==> src/rtl/pulse_capture_ctrl.sv <==
// Pulse capture controller: writes a pre/post-trigger window of ADC samples
// into a circular sample buffer, keyed on the rising edge of the trigger level.
module pulse_capture_ctrl #(
    parameter int AW = 10,
    parameter int DW = 14
) (
    input  logic          adc_clk,
    input  logic          adc_rstn,
    input  logic [DW-1:0] adc_dat_a,
    input  logic          trig_in,
    input  logic          arm,
    input  logic          abort,
    input  logic [AW-1:0] pre_len,
    input  logic [AW-1:0] post_len,
    output logic          buf_we,
    output logic [AW-1:0] buf_addr,
    output logic [DW-1:0] buf_dat,
    output logic [AW-1:0] trig_addr,
    output logic          busy,
    output logic          done,
    output logic [15:0]   evt_cnt
);

    typedef enum logic [2:0] {
        S_IDLE = 3'd0,
        S_PRE  = 3'd1,
        S_WAIT = 3'd2,
        S_POST = 3'd3,
        S_DONE = 3'd4
    } state_t;

    state_t        state;
    state_t        state_nxt;
    logic          trig_d;
    logic          trig_edge;
    logic          writing;
    logic          idle_arm;
    logic [AW-1:0] wr_ptr;
    logic [AW-1:0] seg_cnt;
    logic [AW-1:0] seg_cnt_inc;
    logic [AW-1:0] pre_q;
    logic [AW-1:0] post_q;
    logic [AW-1:0] pre_lim;

    // A level already high when sampled by trig_d never produces an edge.
    assign trig_edge   = trig_in & ~trig_d;
    assign writing     = (state == S_PRE) || (state == S_WAIT) || (state == S_POST);
    assign idle_arm    = ((state == S_IDLE) || (state == S_DONE)) && arm;
    assign seg_cnt_inc = seg_cnt + AW'(1);
    // A zero pre-trigger length still takes one sample before trigger search.
    assign pre_lim     = (pre_q == '0) ? AW'(1) : pre_q;

    // Next-state decode; abort outranks arm and trigger edge.
    always_comb begin
        state_nxt = state;
        if (abort) begin
            state_nxt = S_IDLE;
        end else begin
            case (state)
                S_IDLE, S_DONE: if (arm) state_nxt = S_PRE;
                S_PRE:          if (seg_cnt_inc == pre_lim) state_nxt = S_WAIT;
                S_WAIT:         if (trig_edge) state_nxt = (post_q == '0) ? S_DONE : S_POST;
                S_POST:         if (seg_cnt_inc == post_q) state_nxt = S_DONE;
                default:        state_nxt = S_IDLE;
            endcase
        end
    end

    // State register with busy/done decoded from the next state so they are registered.
    always_ff @(posedge adc_clk or negedge adc_rstn) begin
        if (!adc_rstn) begin
            state <= S_IDLE;
            busy  <= 1'b0;
            done  <= 1'b0;
        end else begin
            state <= state_nxt;
            busy  <= (state_nxt == S_PRE) || (state_nxt == S_WAIT) || (state_nxt == S_POST);
            done  <= (state_nxt == S_DONE);
        end
    end

    // Buffer write path, segment counter, trigger address and event counter.
    always_ff @(posedge adc_clk or negedge adc_rstn) begin
        if (!adc_rstn) begin
            trig_d    <= 1'b0;
            buf_we    <= 1'b0;
            buf_addr  <= '0;
            buf_dat   <= '0;
            wr_ptr    <= '0;
            seg_cnt   <= '0;
            pre_q     <= '0;
            post_q    <= '0;
            trig_addr <= '0;
            evt_cnt   <= '0;
        end else begin
            trig_d <= trig_in;
            if (abort) begin
                buf_we <= 1'b0;
            end else if (writing) begin
                buf_we   <= 1'b1;
                buf_addr <= wr_ptr;
                buf_dat  <= adc_dat_a;
                wr_ptr   <= wr_ptr + AW'(1);
                // Segment counter restarts whenever the phase changes.
                seg_cnt  <= (state_nxt != state) ? '0 : seg_cnt_inc;
                if ((state == S_WAIT) && trig_edge) begin
                    trig_addr <= wr_ptr;
                    evt_cnt   <= evt_cnt + 16'd1;
                end
            end else begin
                buf_we <= 1'b0;
                if (idle_arm) begin
                    wr_ptr  <= '0;
                    seg_cnt <= '0;
                    pre_q   <= pre_len;
                    post_q  <= post_len;
                end
            end
        end
    end

endmodule

==> config.mk <==
export PLATFORM = ihp-sg13g2
export DESIGN_NAME = pulse_capture_ctrl
export DESIGN_NICKNAME = d
export VERILOG_FILES = /design/src/rtl/pulse_capture_ctrl.sv
export SDC_FILE = /design/constraint.sdc
export NUM_CORES = 1
export LEC_CHECK = 0
export ABC_CLOCK_PERIOD_IN_PS = 4500
export BUFFER_PORTS_ARGS = -buffer_cell sg13g2_buf_2
export CORE_MARGIN = 18
export CORE_UTILIZATION = 50
export DETAILED_ROUTE_END_ITERATION = 8
export PLACE_DENSITY = 0.74
export SLEW_MARGIN = 0
export SYNTH_ARGS = -nofsm -noshare
export SYNTH_HDL_FRONTEND = slang
export SYNTH_SLANG_ARGS = --single-unit
==> constraint.sdc <==
create_clock -name adc_clk -period 4.5 [get_ports adc_clk]
set_input_delay 0 -clock adc_clk [delete_from_list [all_inputs] [get_ports adc_clk]]
set_output_delay 0 -clock adc_clk [all_outputs]
set_load 0.005 [all_outputs]
==> metrics.txt, run 1 <==
# TYPE chip_impl_metric gauge
chip_impl_metric{name="synth_seq_area_share",unit=""} 0.540
chip_impl_info{name="hp-start",value="arm"} 1
chip_impl_metric{name="hold_viol",unit=""} 0
chip_impl_metric{name="placementRows",unit=""} 34
chip_impl_metric{name="synth_fp_nets",unit=""} 499
chip_impl_info{name="synth.cells.most_frequent",value="dfrbpq_1, mux2_1, o21ai_1, nor2_1, nand2_1"} 1
chip_impl_metric{name="placed_cell_area",unit="sq um"} 9420
chip_impl_metric{name="dr_wl_metal4",unit="um"} 778
chip_impl_info{name="tritoncts",value="done"} 1
chip_impl_metric{name="clk_path_buf_depth",unit=""} 2
chip_impl_metric{name="grt_pass1_vias",unit=""} 3897
chip_impl_metric{name="power_density",unit="nW/um^2"} 198
chip_impl_metric{name="post_synth_instance_area",unit="sq um"} 8710
chip_impl_metric{name="post_synth_mux_area_share",unit=""} 0.112
chip_impl_metric{name="global_route.overflow_total",unit=""} 0
chip_impl_info{name="end_kind",value="flop"} 1
chip_impl_info{name="critical_path.reg2reg.startpoint",value="seg_cnt[2]"} 1
chip_impl_metric{name="worstMarginPinSlew",unit="ps"} 523
chip_impl_metric{name="leakagePower",unit="nW"} 472
chip_impl_info{name="critical_path.startpoint_type",value="flop"} 1
chip_impl_metric{name="fp.dieArea",unit="sq um"} 28200
chip_impl_metric{name="drive_above_1_share",unit=""} 0.189
chip_impl_metric{name="place.detailed.hpwl",unit="mm"} 12.2
chip_impl_metric{name="post_synth_inst_count",unit=""} 460
chip_impl_metric{name="layout-area-overhead-vs-synth",unit="%"} 19.8
chip_impl_metric{name="worst_ir_drop_vdd",unit="V"} 0.00510
chip_impl_metric{name="max_freq",unit="MHz"} 469
chip_impl_metric{name="synthesis.area_per_instance",unit="sq um"} 18.9
chip_impl_metric{name="final_antenna_net_count",unit=""} 0
chip_impl_metric{name="finalSetupViolations",unit=""} 0
chip_impl_info{name="crit_path_top_delay_cell",value="dlygate4sd3_1"} 1
chip_impl_metric{name="fin_nets",unit=""} 644
chip_impl_metric{name="synth_seq_cells",unit=""} 96
chip_impl_metric{name="die_w",unit="um"} 168
chip_impl_metric{name="drv_slew",unit=""} 0
chip_impl_metric{name="finalCriticalPeriod",unit="ps"} 2130
chip_impl_metric{name="yosys_warnings",unit=""} 1
chip_impl_info{name="synthMostInstantiatedCell",value="dfrbpq_1"} 1
chip_impl_metric{name="finClkSkew",unit="ps"} 4.16
chip_impl_metric{name="dr_wl_metal3",unit="mm"} 7.00
chip_impl_metric{name="stdcell_area",unit="sq um"} 10400
chip_impl_metric{name="synth_compound_gate_area_share",unit=""} 0.0720
chip_impl_metric{name="initialDrtViolationCount",unit=""} 246
chip_impl_info{name="worstPathCellList",value="nand4_1, buf_1, nor3_2, xnor2_1, a221oi_1, and4_1, nand3_1, a21oi_1, dlygate4sd3_1"} 1
chip_impl_metric{name="grt_start_max_net_pins",unit=""} 17
chip_impl_metric{name="drt-wirelength-per-cell",unit="um"} 27.4
chip_impl_metric{name="multi_input_comb_area",unit="sq um"} 3550
chip_impl_info{name="synth_largest_area_cell",value="dfrbpq_1"} 1
chip_impl_metric{name="grt_first_pass_wirelength",unit="mm"} 26.1
chip_impl_metric{name="antenna-diode-count",unit=""} 0
chip_impl_metric{name="cp.arrival",unit="ps"} 2340
chip_impl_metric{name="cts_repair_resizes",unit=""} 0
chip_impl_metric{name="numPortBuffers",unit=""} 91
chip_impl_info{name="run_status",value="finished with violations"} 1
chip_impl_info{name="unrepaired_setup_endpoints_after_global_routing",value="no"} 1
chip_impl_metric{name="initial_core_util",unit=""} 0.516
chip_impl_metric{name="vias_per_cell",unit=""} 6.18
chip_impl_metric{name="synth-xor-area-share",unit=""} 0.0666
chip_impl_info{name="synth_comb_area_leader",value="simple AND/OR/NAND/NOR gates"} 1
chip_impl_metric{name="cts_max_level",unit=""} 4
chip_impl_info{name="critical_setup_path_class",value="reg2reg"} 1
chip_impl_metric{name="clock_sinks",unit=""} 96
chip_impl_metric{name="io-pin-count",unit=""} 92
chip_impl_info{name="critical_path.startpoint",value="seg_cnt[2]"} 1
chip_impl_metric{name="worstPathMaxFanout",unit=""} 8
chip_impl_metric{name="core_area",unit="sq um"} 16900
chip_impl_metric{name="tap-cell-count",unit=""} 0
chip_impl_metric{name="drv_fanout",unit=""} 1
chip_impl_info{name="ys_top_cells_by_area",value="dfrbpq_1, mux2_1, xnor2_1"} 1
chip_impl_metric{name="cap_violations",unit=""} 0
chip_impl_info{name="synth_flop_cell",value="dfrbpq_1"} 1
chip_impl_metric{name="detail_route.wirelength.metal2",unit="mm"} 8.72
chip_impl_metric{name="cts_made_buffers",unit=""} 17
chip_impl_metric{name="number_of_antenna_violations_at_the_first_check_in_global_routing",unit=""} 0
chip_impl_info{name="dr.max_layer_used",value="Metal5"} 1
chip_impl_metric{name="grtUsageTotal",unit=""} 0.0810
chip_impl_metric{name="drt_wl_total",unit="mm"} 16.5
chip_impl_metric{name="crit_path_max_incr_delay",unit="ps"} 390
chip_impl_metric{name="clock_insertion_delay_at_the_later_pin_of_the_skew_report",unit="ps"} 330
chip_impl_metric{name="total_setup_buffers_inserted_after_cts",unit=""} 0
chip_impl_metric{name="die_h",unit="um"} 168
chip_impl_info{name="clock_tree.root_cell",value="buf_4"} 1
chip_impl_metric{name="data_required_time_at_the_worst_endpoint",unit="ps"} 4710
chip_impl_metric{name="clk_transition_reported_paths",unit="ps"} 40
chip_impl_info{name="failed_checks",value="max-fanout violations"} 1
chip_impl_metric{name="drt_first_pass_iters",unit=""} 4
chip_impl_metric{name="summed_negative_setup_slack_over_all_endpoints",unit="ps"} 0
chip_impl_metric{name="filler_cell_count",unit=""} 842
chip_impl_metric{name="maxSlewHeadroom",unit=""} 0.792
chip_impl_metric{name="place_congestion",unit=""} 0.501
chip_impl_info{name="min-delay-path-class",value="in2reg"} 1
chip_impl_metric{name="yosys.area_share.simple",unit=""} 0.157
chip_impl_metric{name="detailroute.via_count",unit=""} 3725
chip_impl_metric{name="yosys.cell_types.count",unit=""} 31
chip_impl_metric{name="detail_route.drc_violations",unit=""} 0
chip_impl_metric{name="cts_hold_buf",unit=""} 38
chip_impl_metric{name="seq_area",unit="sq um"} 4700
chip_impl_metric{name="share_of_the_synthesized_area_in_the_top_cell_type",unit=""} 0.540
chip_impl_metric{name="final_min_period_over_clock_period",unit=""} 0.473
-- state kept, by name, indices dropped and copies added, names as in the netlist --
name and count:
buf_we 1, pre_q 10, seg_cnt 10, wr_ptr 10
post_q 10, buf_addr 10, done 1, state 2
buf_dat 14, evt_cnt 16, trig_addr 10, trig_d 1
busy 1
-- cell usage in the layout, fill, tap and decap left out, types with 15 or more instances in the layout --
cell type,count
nand2_1,26
buf_8,16
dlygate4sd3_1,38
mux2_1,54
nand3_1,17
buf_1,32
nor3_1,15
xor2_1,18
nor2_1,32
inv_1,20
dfrbpq_1,96
a21oi_1,23
xnor2_1,22
o21ai_1,33
buf_2,91
-- cells by family (layout without fill, tap and decap cells) --
family | count (synthesis) | count (layout)
buffers and inverters | 55 | 198
AND/OR/NAND/NOR | 149 | 149
multiplexers | 54 | 54
flip-flops | 96 | 96
XOR/XNOR | 40 | 40
AO/OA/AOI/OAI | 66 | 66
-- worst paths after layout --
path                                     to  slack, ps  cells after the start
worst max-delay path                   done       2370                      9
worst min-delay path               state[0]         60                      5
worst max register to register         done       2370                      9
worst min register to register  evt_cnt[15]        290                      1
max in group asynchronous       buf_dat[13]       3440                      5
min in group asynchronous          pre_q[2]        270                      2
-- area by class of cell --
class | instances | share of cell area
Sequential cell | 96 | 0.451
Inverter | 20 | 0.0104
Multi-Input combinational cell | 309 | 0.341
Clock buffer | 17 | 0.0376
Timing Repair Buffer | 161 | 0.161
-- routing by layer --
metal | vias up | GRT usage
Metal1 | 1933 | -
Metal2 | 1685 | 0.211
Metal3 | 102 | 0.122
Metal4 | 5 | 0.00130
Metal5 | - | 0
-- power by group --
group / internal (mW) / total, mW / switching, mW
registers: 1.27 / 1.34 / 0.0622
logic: 0.144 / 0.261 / 0.117
clock network: 0.268 / 0.471 / 0.203
total: 1.69 / 2.07 / 0.382
-- per-stage QoR --
stage          std cells  power (mW)   util  hold slack (ps)  setup WS, ps
6_report             603        2.07  0.617             63.7          2370
4_1_cts              603        2.08  0.617             44.7          2420
3_3_place_gp         548        1.58  0.558              104          2650
2_1_floorplan        460        1.49      -             32.2          2840
5_1_grt              603        2.14  0.617             71.7          2250
3_5_place_dp         548        1.59  0.558              107          2570
-- worst max-delay path, delay by kind of cell (launching register included) --
family / cells / cell delay, ps
and+or+nand+nor: 4 / 780
buffers and inverters: 2 / 590
DFF: 1 / 270
AOI/OAI and AO/OA: 2 / 250
xor gates and xnor gates: 1 / 130
Note: power is estimated with default switching activity, not from simulation.
==> run 2: changes to the inputs <==
--- a/config.mk
+++ b/config.mk
@@ -5,12 +5,12 @@
 export SDC_FILE = /design/constraint.sdc
 export NUM_CORES = 1
 export LEC_CHECK = 0
-export ABC_CLOCK_PERIOD_IN_PS = 4500
+export ABC_CLOCK_PERIOD_IN_PS = 1800
 export BUFFER_PORTS_ARGS = -buffer_cell sg13g2_buf_2
 export CORE_MARGIN = 18
 export CORE_UTILIZATION = 50
 export DETAILED_ROUTE_END_ITERATION = 8
-export PLACE_DENSITY = 0.74
+export PLACE_DENSITY = 0.77
 export SLEW_MARGIN = 0
 export SYNTH_ARGS = -nofsm -noshare
 export SYNTH_HDL_FRONTEND = slang
==> constraint.sdc (replaced) <==
create_clock -name adc_clk -period 1.8 [get_ports adc_clk]
set_input_delay 0 -clock adc_clk [delete_from_list [all_inputs] [get_ports adc_clk]]
set_output_delay 0 -clock adc_clk [all_outputs]
set_load 0.005 [all_outputs]
==> run 2 against run 1 <==
Effect of this change:
- the flow still finishes with violations (max-fanout violations)
- critical path type unchanged
- global-route usage shrank 0.088 points
- largest cell class unchanged
- first-iteration DRC count shrank 2.0%
- sequential power grew 150%
- utilization grew 1.4 points
==> metrics.txt, run 2 (synthesis gave the netlist of run 1 again) <==
# TYPE chip_impl_metric gauge
chip_impl_info{name="min-delay-path-class",value="in2reg"} 1
chip_impl_metric{name="die_h",unit="um"} 168
chip_impl_metric{name="pwr-share-seq",unit=""} 0.646
chip_impl_info{name="most_common_cell_after_layout_fill_and_taps_aside",value="buf_2"} 1
chip_impl_info{name="clock_tree.root_cell",value="buf_4"} 1
chip_impl_info{name="critical_setup_path_class",value="reg2reg"} 1
chip_impl_metric{name="drt_wl_total",unit="mm"} 16.2
chip_impl_metric{name="leakagePower",unit="nW"} 472
chip_impl_info{name="worstPathCellList",value="nand4_1, nor2_1, mux2_1, nor4_1, and3_1, nor3_2, buf_4, o21ai_1, nand3_1"} 1
chip_impl_info{name="tritoncts",value="done"} 1
chip_impl_metric{name="finalCriticalPeriod",unit="ps"} 1700
chip_impl_metric{name="fin_nets",unit=""} 666
chip_impl_info{name="failed_checks",value="max-fanout violations"} 1
chip_impl_metric{name="number_of_flip_flops_in_the_largest_register",unit=""} 16
chip_impl_metric{name="comb_power_share",unit=""} 0.128
chip_impl_metric{name="antenna-diode-count",unit=""} 0
chip_impl_metric{name="layout-area-overhead-vs-synth",unit="%"} 22.4
chip_impl_metric{name="drive_above_1_share",unit=""} 0.205
chip_impl_info{name="critPathTopFamily",value="simple AND/OR/NAND/NOR gates"} 1
chip_impl_metric{name="io-pin-count",unit=""} 92
chip_impl_metric{name="path_buf_inv",unit=""} 1
chip_impl_metric{name="drv_slew",unit=""} 0
chip_impl_metric{name="drv_fanout",unit=""} 1
chip_impl_metric{name="crit_path_max_incr_delay",unit="ps"} 270
chip_impl_info{name="unrepaired_setup_endpoints_after_global_routing",value="no"} 1
chip_impl_metric{name="global_route.overflow_total",unit=""} 0
chip_impl_metric{name="placementRows",unit=""} 34
chip_impl_metric{name="die_w",unit="um"} 168
chip_impl_metric{name="grt_first_pass_wirelength",unit="mm"} 25.9
chip_impl_metric{name="clock_insertion_delay_at_the_later_pin_of_the_skew_report",unit="ps"} 330
chip_impl_metric{name="totalPowerFinal",unit="mW"} 5.16
chip_impl_metric{name="numPortBuffers",unit=""} 91
chip_impl_metric{name="netSwitchingFraction",unit=""} 0.181
chip_impl_info{name="critical_path.startpoint_type",value="flop"} 1
chip_impl_metric{name="drt_first_pass_iters",unit=""} 4
chip_impl_metric{name="initial_core_util",unit=""} 0.516
chip_impl_metric{name="filler_cell_count",unit=""} 786
chip_impl_metric{name="final_antenna_net_count",unit=""} 0
chip_impl_metric{name="core_area",unit="sq um"} 16900
chip_impl_metric{name="clock_power_share",unit=""} 0.225
chip_impl_metric{name="finalSetupViolations",unit=""} 0
chip_impl_metric{name="final_min_period_over_clock_period",unit=""} 0.943
chip_impl_metric{name="grt_pass1_vias",unit=""} 3937
chip_impl_metric{name="detail_route.drc_violations",unit=""} 0
chip_impl_metric{name="place_congestion",unit=""} 0.544
chip_impl_info{name="layout_common_cells",value="buf_2, dfrbpq_1, mux2_1"} 1
chip_impl_info{name="crit_path_top_delay_cell",value="dfrbpq_1"} 1
chip_impl_metric{name="number_of_antenna_violations_at_the_first_check_in_global_routing",unit=""} 0
chip_impl_metric{name="tap-cell-count",unit=""} 0
chip_impl_metric{name="place.detailed.hpwl",unit="mm"} 12.4
chip_impl_metric{name="power.switching",unit="mW"} 0.933
chip_impl_metric{name="post-route-util",unit=""} 0.631
chip_impl_info{name="layout_top_registers",value="evt_cnt x16, buf_dat x14"} 1
chip_impl_metric{name="clock_sinks",unit=""} 96
chip_impl_metric{name="cts_max_level",unit=""} 4
chip_impl_metric{name="fp.dieArea",unit="sq um"} 28200
chip_impl_metric{name="grtUsageTotal",unit=""} 0.0801
chip_impl_metric{name="cts_made_buffers",unit=""} 17
chip_impl_metric{name="hold_viol",unit=""} 0
chip_impl_metric{name="detailroute.via_count",unit=""} 3733
chip_impl_metric{name="finClkSkew",unit="ps"} 5.57
chip_impl_metric{name="clk_transition_reported_paths",unit="ps"} 40
chip_impl_metric{name="vias_per_cell",unit=""} 5.97
chip_impl_metric{name="initialDrtViolationCount",unit=""} 241
chip_impl_metric{name="max_freq",unit="MHz"} 589
chip_impl_info{name="end_kind",value="flop"} 1
chip_impl_metric{name="worstMarginPinSlew",unit="ps"} 382
chip_impl_metric{name="worstPathMaxFanout",unit=""} 7
chip_impl_info{name="reg_with_most_ffs",value="evt_cnt"} 1
chip_impl_metric{name="cp.arrival",unit="ps"} 1900
chip_impl_metric{name="intPower",unit="mW"} 4.23
chip_impl_metric{name="drt-wirelength-per-cell",unit="um"} 26.0
chip_impl_metric{name="clk_path_buf_depth",unit=""} 2
chip_impl_metric{name="data_required_time_at_the_worst_endpoint",unit="ps"} 2010
chip_impl_metric{name="grt_start_max_net_pins",unit=""} 17
chip_impl_metric{name="summed_negative_setup_slack_over_all_endpoints",unit="ps"} 0
chip_impl_metric{name="worst_ir_drop_vdd",unit="V"} 0.00861
chip_impl_info{name="run_status",value="finished with violations"} 1
chip_impl_metric{name="power_density",unit="nW/um^2"} 484
chip_impl_metric{name="cap_violations",unit=""} 0
chip_impl_metric{name="maxSlewHeadroom",unit=""} 0.848
==> run 2: changes by cell type in the layout (fill, tap and decap cells not counted), sizes merged <==
cell  before  now
buf      140  162
==> run 2: path summary, 6_finish.rpt <==
| check | slack [ps] | cells after the start | startpoint | end |
|---|---|---|---|---|
| worst max-delay path | 100 | 9 | seg_cnt[6] | seg_cnt[1] |
| worst min-delay path | 170 | 2 | trig_in | trig_d |
| worst max register to register | 100 | 9 | seg_cnt[6] | seg_cnt[1] |
| worst min register to register | 280 | 1 | evt_cnt[15] | evt_cnt[15] |
| max in group asynchronous | 950 | 4 | adc_rstn | seg_cnt[1] |
| min in group asynchronous | 290 | 2 | adc_rstn | seg_cnt[5] |
==> run 2: power by group through the flow <==
stage / combinational (mW) / sequential (mW) / clock (mW)
final: 0.662 / 3.34 / 1.16
after global routing: 0.731 / 3.36 / 1.27
after CTS: 0.663 / 3.34 / 1.19
after detailed placement: 0.609 / 3.37 / 0
after global placement: 0.591 / 3.36 / 0
after floorplan: 0.425 / 3.29 / 0
==> run 2: routing by layer <==
layer	up-vias	GRT usage	wire length, um	share of wire
Metal4	2	0.00292	587	0.036
Metal1	1987	-	-	-
Metal2	1649	0.209	8830	0.54
Metal3	95	0.119	6780	0.42
Metal5	-	0.000750	39	0.0024
==> run 2: worst reg2reg max path, stage by stage, from the launching register on <==
cell	delay, ps
dfrbpq_1	270
nand4_1	180
nor2_1	170
mux2_1	200
nor4_1	130
and3_1	230
nor3_2	110
buf_4	110
o21ai_1	90
nand3_1	80
==> run 2: final cells by class <==
class / instances / area [sq um] / share of cell area
flip-flops and latches: 96 / 4700 / 0.441
multi-input cells: 309 / 3560 / 0.334
repair buffers: 183 / 1910 / 0.179
clock buffers: 17 / 392 / 0.0367
inverters: 20 / 109 / 0.0102
==> run 2: stage by stage <==
stage	cell area, sq um	worst slack, ps	instances	hold slack, ps
finish	10700	102	625	175
detailed placement	9610	57.5	566	106
global placement	9610	113	566	104
global route	10700	2.64	625	147
CTS	10600	49.7	621	155
floorplan	8710	142	460	32.2
==> run 2: what timing repair did <==
item / CTS / global route
resized for setup: 0 / 3
setup endpoints to repair: 0 / 14
setup buffers: 0 / 4
hold buffers: 38 / 0
endpoints found under the hold margin: 41 / 0
==> run 3: changes to the inputs <==
--- a/config.mk
+++ b/config.mk
@@ -5,12 +5,13 @@
 export SDC_FILE = /design/constraint.sdc
 export NUM_CORES = 1
 export LEC_CHECK = 0
-export ABC_CLOCK_PERIOD_IN_PS = 1800
+export ABC_CLOCK_PERIOD_IN_PS = 1900
 export BUFFER_PORTS_ARGS = -buffer_cell sg13g2_buf_2
 export CORE_MARGIN = 18
 export CORE_UTILIZATION = 50
 export DETAILED_ROUTE_END_ITERATION = 8
-export PLACE_DENSITY = 0.77
+export PLACE_DENSITY = 0.74
+export SKIP_LAST_GASP = 1
 export SLEW_MARGIN = 0
 export SYNTH_ARGS = -nofsm -noshare
 export SYNTH_HDL_FRONTEND = slang
==> constraint.sdc (replaced) <==
create_clock -name adc_clk -period 1.9 [get_ports adc_clk]
set_input_delay 0 -clock adc_clk [delete_from_list [all_inputs] [get_ports adc_clk]]
set_output_delay 0 -clock adc_clk [all_outputs]
set_load 0.005 [all_outputs]
==> run 3 against run 2 <==
Effect of this change:
- the run still ends with max-fanout violations unresolved
- highest routed layer is now Metal4
- final cell count shrank 0.80%
- first-iteration DRC count shrank 7.9%
- flip-flop and latch count is the same
- largest power group unchanged
- largest cell class unchanged
- worst setup slack gained 60 ps
- worst hold slack is essentially flat
- combinational power shrank 5.4%
- clock-buffer cell count is the same
- fmax shrank 2.3%
==> metrics.txt, run 3 (synthesis gave the netlist of run 1 again) <==
# TYPE chip_impl_metric gauge
chip_impl_metric{name="finalCriticalPeriod",unit="ps"} 1740
chip_impl_metric{name="grt_pass1_vias",unit=""} 3888
chip_impl_metric{name="clock_sinks",unit=""} 96
chip_impl_info{name="failed_checks",value="max-fanout violations"} 1
chip_impl_metric{name="global_route.overflow_total",unit=""} 0
chip_impl_info{name="unrepaired_setup_endpoints_after_global_routing",value="yes"} 1
chip_impl_metric{name="detailroute.via_count",unit=""} 3751
chip_impl_metric{name="die_w",unit="um"} 168
chip_impl_metric{name="worst_ir_drop_vdd",unit="V"} 0.00590
chip_impl_metric{name="groute.layer.metal2.usage",unit=""} 0.208
chip_impl_metric{name="data_required_time_at_the_worst_endpoint",unit="ps"} 2100
chip_impl_metric{name="worstMarginPinSlew",unit="ps"} 379
chip_impl_info{name="tritoncts",value="done"} 1
chip_impl_metric{name="power.switching",unit="mW"} 0.889
chip_impl_metric{name="drv_slew",unit=""} 0
chip_impl_metric{name="final_antenna_net_count",unit=""} 0
chip_impl_metric{name="cts_max_level",unit=""} 4
chip_impl_metric{name="placement.setup.worst_slack",unit="ps"} 77.0
chip_impl_metric{name="detail_route.drc_violations",unit=""} 0
chip_impl_metric{name="filler_cell_count",unit=""} 814
chip_impl_metric{name="fin_nets",unit=""} 661
chip_impl_metric{name="drt_first_pass_iters",unit=""} 4
chip_impl_metric{name="place_congestion",unit=""} 0.517
chip_impl_metric{name="maxSlewHeadroom",unit=""} 0.849
chip_impl_metric{name="number_of_flip_flops_in_the_largest_register",unit=""} 16
chip_impl_metric{name="core_area",unit="sq um"} 16900
chip_impl_metric{name="numPortBuffers",unit=""} 91
chip_impl_info{name="reg_with_most_ffs",value="evt_cnt"} 1
chip_impl_metric{name="number_of_antenna_violations_at_the_first_check_in_global_routing",unit=""} 0
chip_impl_metric{name="clock_power_share",unit=""} 0.226
chip_impl_metric{name="intPower",unit="mW"} 4.00
chip_impl_metric{name="drv_fanout",unit=""} 1
chip_impl_metric{name="max_freq",unit="MHz"} 576
chip_impl_metric{name="clk_path_buf_depth",unit=""} 2
chip_impl_metric{name="grtUsageTotal",unit=""} 0.0807
chip_impl_info{name="critical_path.reg2reg.startpoint",value="seg_cnt[0]"} 1
chip_impl_metric{name="placed_cell_area",unit="sq um"} 9530
chip_impl_info{name="layout_top_registers",value="evt_cnt x16, buf_dat x14"} 1
chip_impl_metric{name="leakagePower",unit="nW"} 470
chip_impl_metric{name="fp.dieArea",unit="sq um"} 28200
chip_impl_metric{name="final_min_period_over_clock_period",unit=""} 0.914
chip_impl_metric{name="summed_negative_setup_slack_over_all_endpoints",unit="ps"} 0
chip_impl_metric{name="hold_viol",unit=""} 0
chip_impl_metric{name="power_density",unit="nW/um^2"} 462
chip_impl_info{name="min-delay-path-class",value="in2reg"} 1
chip_impl_metric{name="layout-area-overhead-vs-synth",unit="%"} 21.4
chip_impl_metric{name="pwr-share-seq",unit=""} 0.646
chip_impl_info{name="hp-start",value="trig_in"} 1
chip_impl_metric{name="place.detailed.hpwl",unit="mm"} 12.4
chip_impl_metric{name="drt-wirelength-per-cell",unit="um"} 26.8
chip_impl_metric{name="worstPathMaxFanout",unit=""} 8
chip_impl_metric{name="clk_transition_reported_paths",unit="ps"} 40
chip_impl_info{name="busiest_layer",value="Metal2"} 1
chip_impl_metric{name="grt_first_pass_wirelength",unit="mm"} 26.3
chip_impl_metric{name="cts_made_buffers",unit=""} 17
chip_impl_info{name="end_kind",value="flop"} 1
chip_impl_metric{name="placementRows",unit=""} 34
chip_impl_metric{name="cp.arrival",unit="ps"} 1940
chip_impl_metric{name="finalSetupViolations",unit=""} 0
chip_impl_metric{name="drt_wl_total",unit="mm"} 16.6
chip_impl_metric{name="ff2ff_setup_slack",unit="ps"} 160
chip_impl_metric{name="grt_start_max_net_pins",unit=""} 17
chip_impl_info{name="clock_tree.root_cell",value="buf_4"} 1
chip_impl_metric{name="initial_core_util",unit=""} 0.516
chip_impl_metric{name="tap-cell-count",unit=""} 0
chip_impl_info{name="run_status",value="finished with violations"} 1
chip_impl_metric{name="totalPowerFinal",unit="mW"} 4.89
chip_impl_metric{name="cap_violations",unit=""} 0
chip_impl_metric{name="antenna-diode-count",unit=""} 0
chip_impl_info{name="layout_common_cells",value="buf_2, dfrbpq_1, mux2_1"} 1
chip_impl_metric{name="finalNonFillerCells",unit=""} 620
chip_impl_info{name="most_common_cell_after_layout_fill_and_taps_aside",value="buf_2"} 1
chip_impl_metric{name="vias_per_cell",unit=""} 6.05
chip_impl_metric{name="final_critical_path_setup_slack",unit="ps"} 163
chip_impl_metric{name="drive_above_1_share",unit=""} 0.198
chip_impl_info{name="critical_setup_path_class",value="reg2reg"} 1
chip_impl_metric{name="finClkSkew",unit="ps"} 9.94
chip_impl_metric{name="grtUsagemetal4",unit=""} 0.00130
chip_impl_metric{name="netSwitchingFraction",unit=""} 0.182
chip_impl_info{name="critical_path.startpoint",value="seg_cnt[0]"} 1
chip_impl_metric{name="io-pin-count",unit=""} 92
chip_impl_metric{name="die_h",unit="um"} 168
chip_impl_metric{name="stdcell_area",unit="sq um"} 10600
chip_impl_metric{name="clock_insertion_delay_at_the_later_pin_of_the_skew_report",unit="ps"} 330
chip_impl_info{name="critical_path.startpoint_type",value="flop"} 1
chip_impl_metric{name="grtUsagemetal3",unit=""} 0.124
chip_impl_metric{name="initialDrtViolationCount",unit=""} 222
chip_impl_metric{name="dp.cells",unit=""} 560
chip_impl_metric{name="comb_power_share",unit=""} 0.128
==> run 3: cell types whose count changed in the layout (fill, tap and decap cells not counted) <==
| cell | delta |
|---|---|
| and4_2 | +1 |
| buf_4 | -2 |
| buf_8 | -2 |
| and4_1 | -1 |
| nor2_2 | -1 |
| and3_1 | +1 |
| nor2_1 | +1 |
| and3_2 | -1 |
| buf_1 | -1 |
==> run 3: per-stage QoR <==
stage                     hold WS, ps  utilization
after floorplan                  32.2            -
after global placement            105        0.564
after detailed placement          108        0.564
after CTS                         165        0.623
after global routing              182        0.626
final                             175        0.626
==> run 3: final timing paths <==
check | to | cells after the start
max | seg_cnt[1] | 10
min | trig_d | 2
max reg2reg | seg_cnt[1] | 10
min reg2reg | evt_cnt[0] | 1
max in group asynchronous | wr_ptr[6] | 4
min in group asynchronous | pre_q[5] | 2
==> run 3: worst max-delay path, cell delays in order, from the launching register on <==
cell      delay, ps
dfrbpq_1        260
nand4_1         140
buf_1           140
nor2_1          120
mux2_1          190
nor4_1          170
and3_1          220
nor3_2           90
buf_4           110
o21ai_1          90
nand3_1          80
==> run 3: layer usage <==
metal | vias up | routed length, um
Metal2 | 1675 | 8880
Metal5 | - | 0
Metal4 | 0 | 585
Metal1 | 1973 | -
Metal3 | 103 | 7140
==> run 3: timing repair <==
item,CTS,global route
hold buffers,38,0
setup endpoints to repair,0,10
gates resized for setup,0,4
hold endpoints to repair,41,0
setup buffers,0,5
==> run 3: power by group through the flow <==
stage / clock network (mW) / registers [mW] / logic [mW]
after floorplan: 0 / 3.12 / 0.403
after global placement: 0 / 3.18 / 0.558
after detailed placement: 0 / 3.19 / 0.570
after CTS: 1.13 / 3.16 / 0.623
after global routing: 1.20 / 3.19 / 0.696
final: 1.11 / 3.16 / 0.626
==> run 3: area by class of cell <==
class | instances | area, sq um | area share
multi-input cells | 309 | 3560 | 0.336
repair buffers | 178 | 1820 | 0.172
inverters | 20 | 109 | 0.0103
flip-flops and latches | 96 | 4700 | 0.444
clock buffers | 17 | 392 | 0.0370
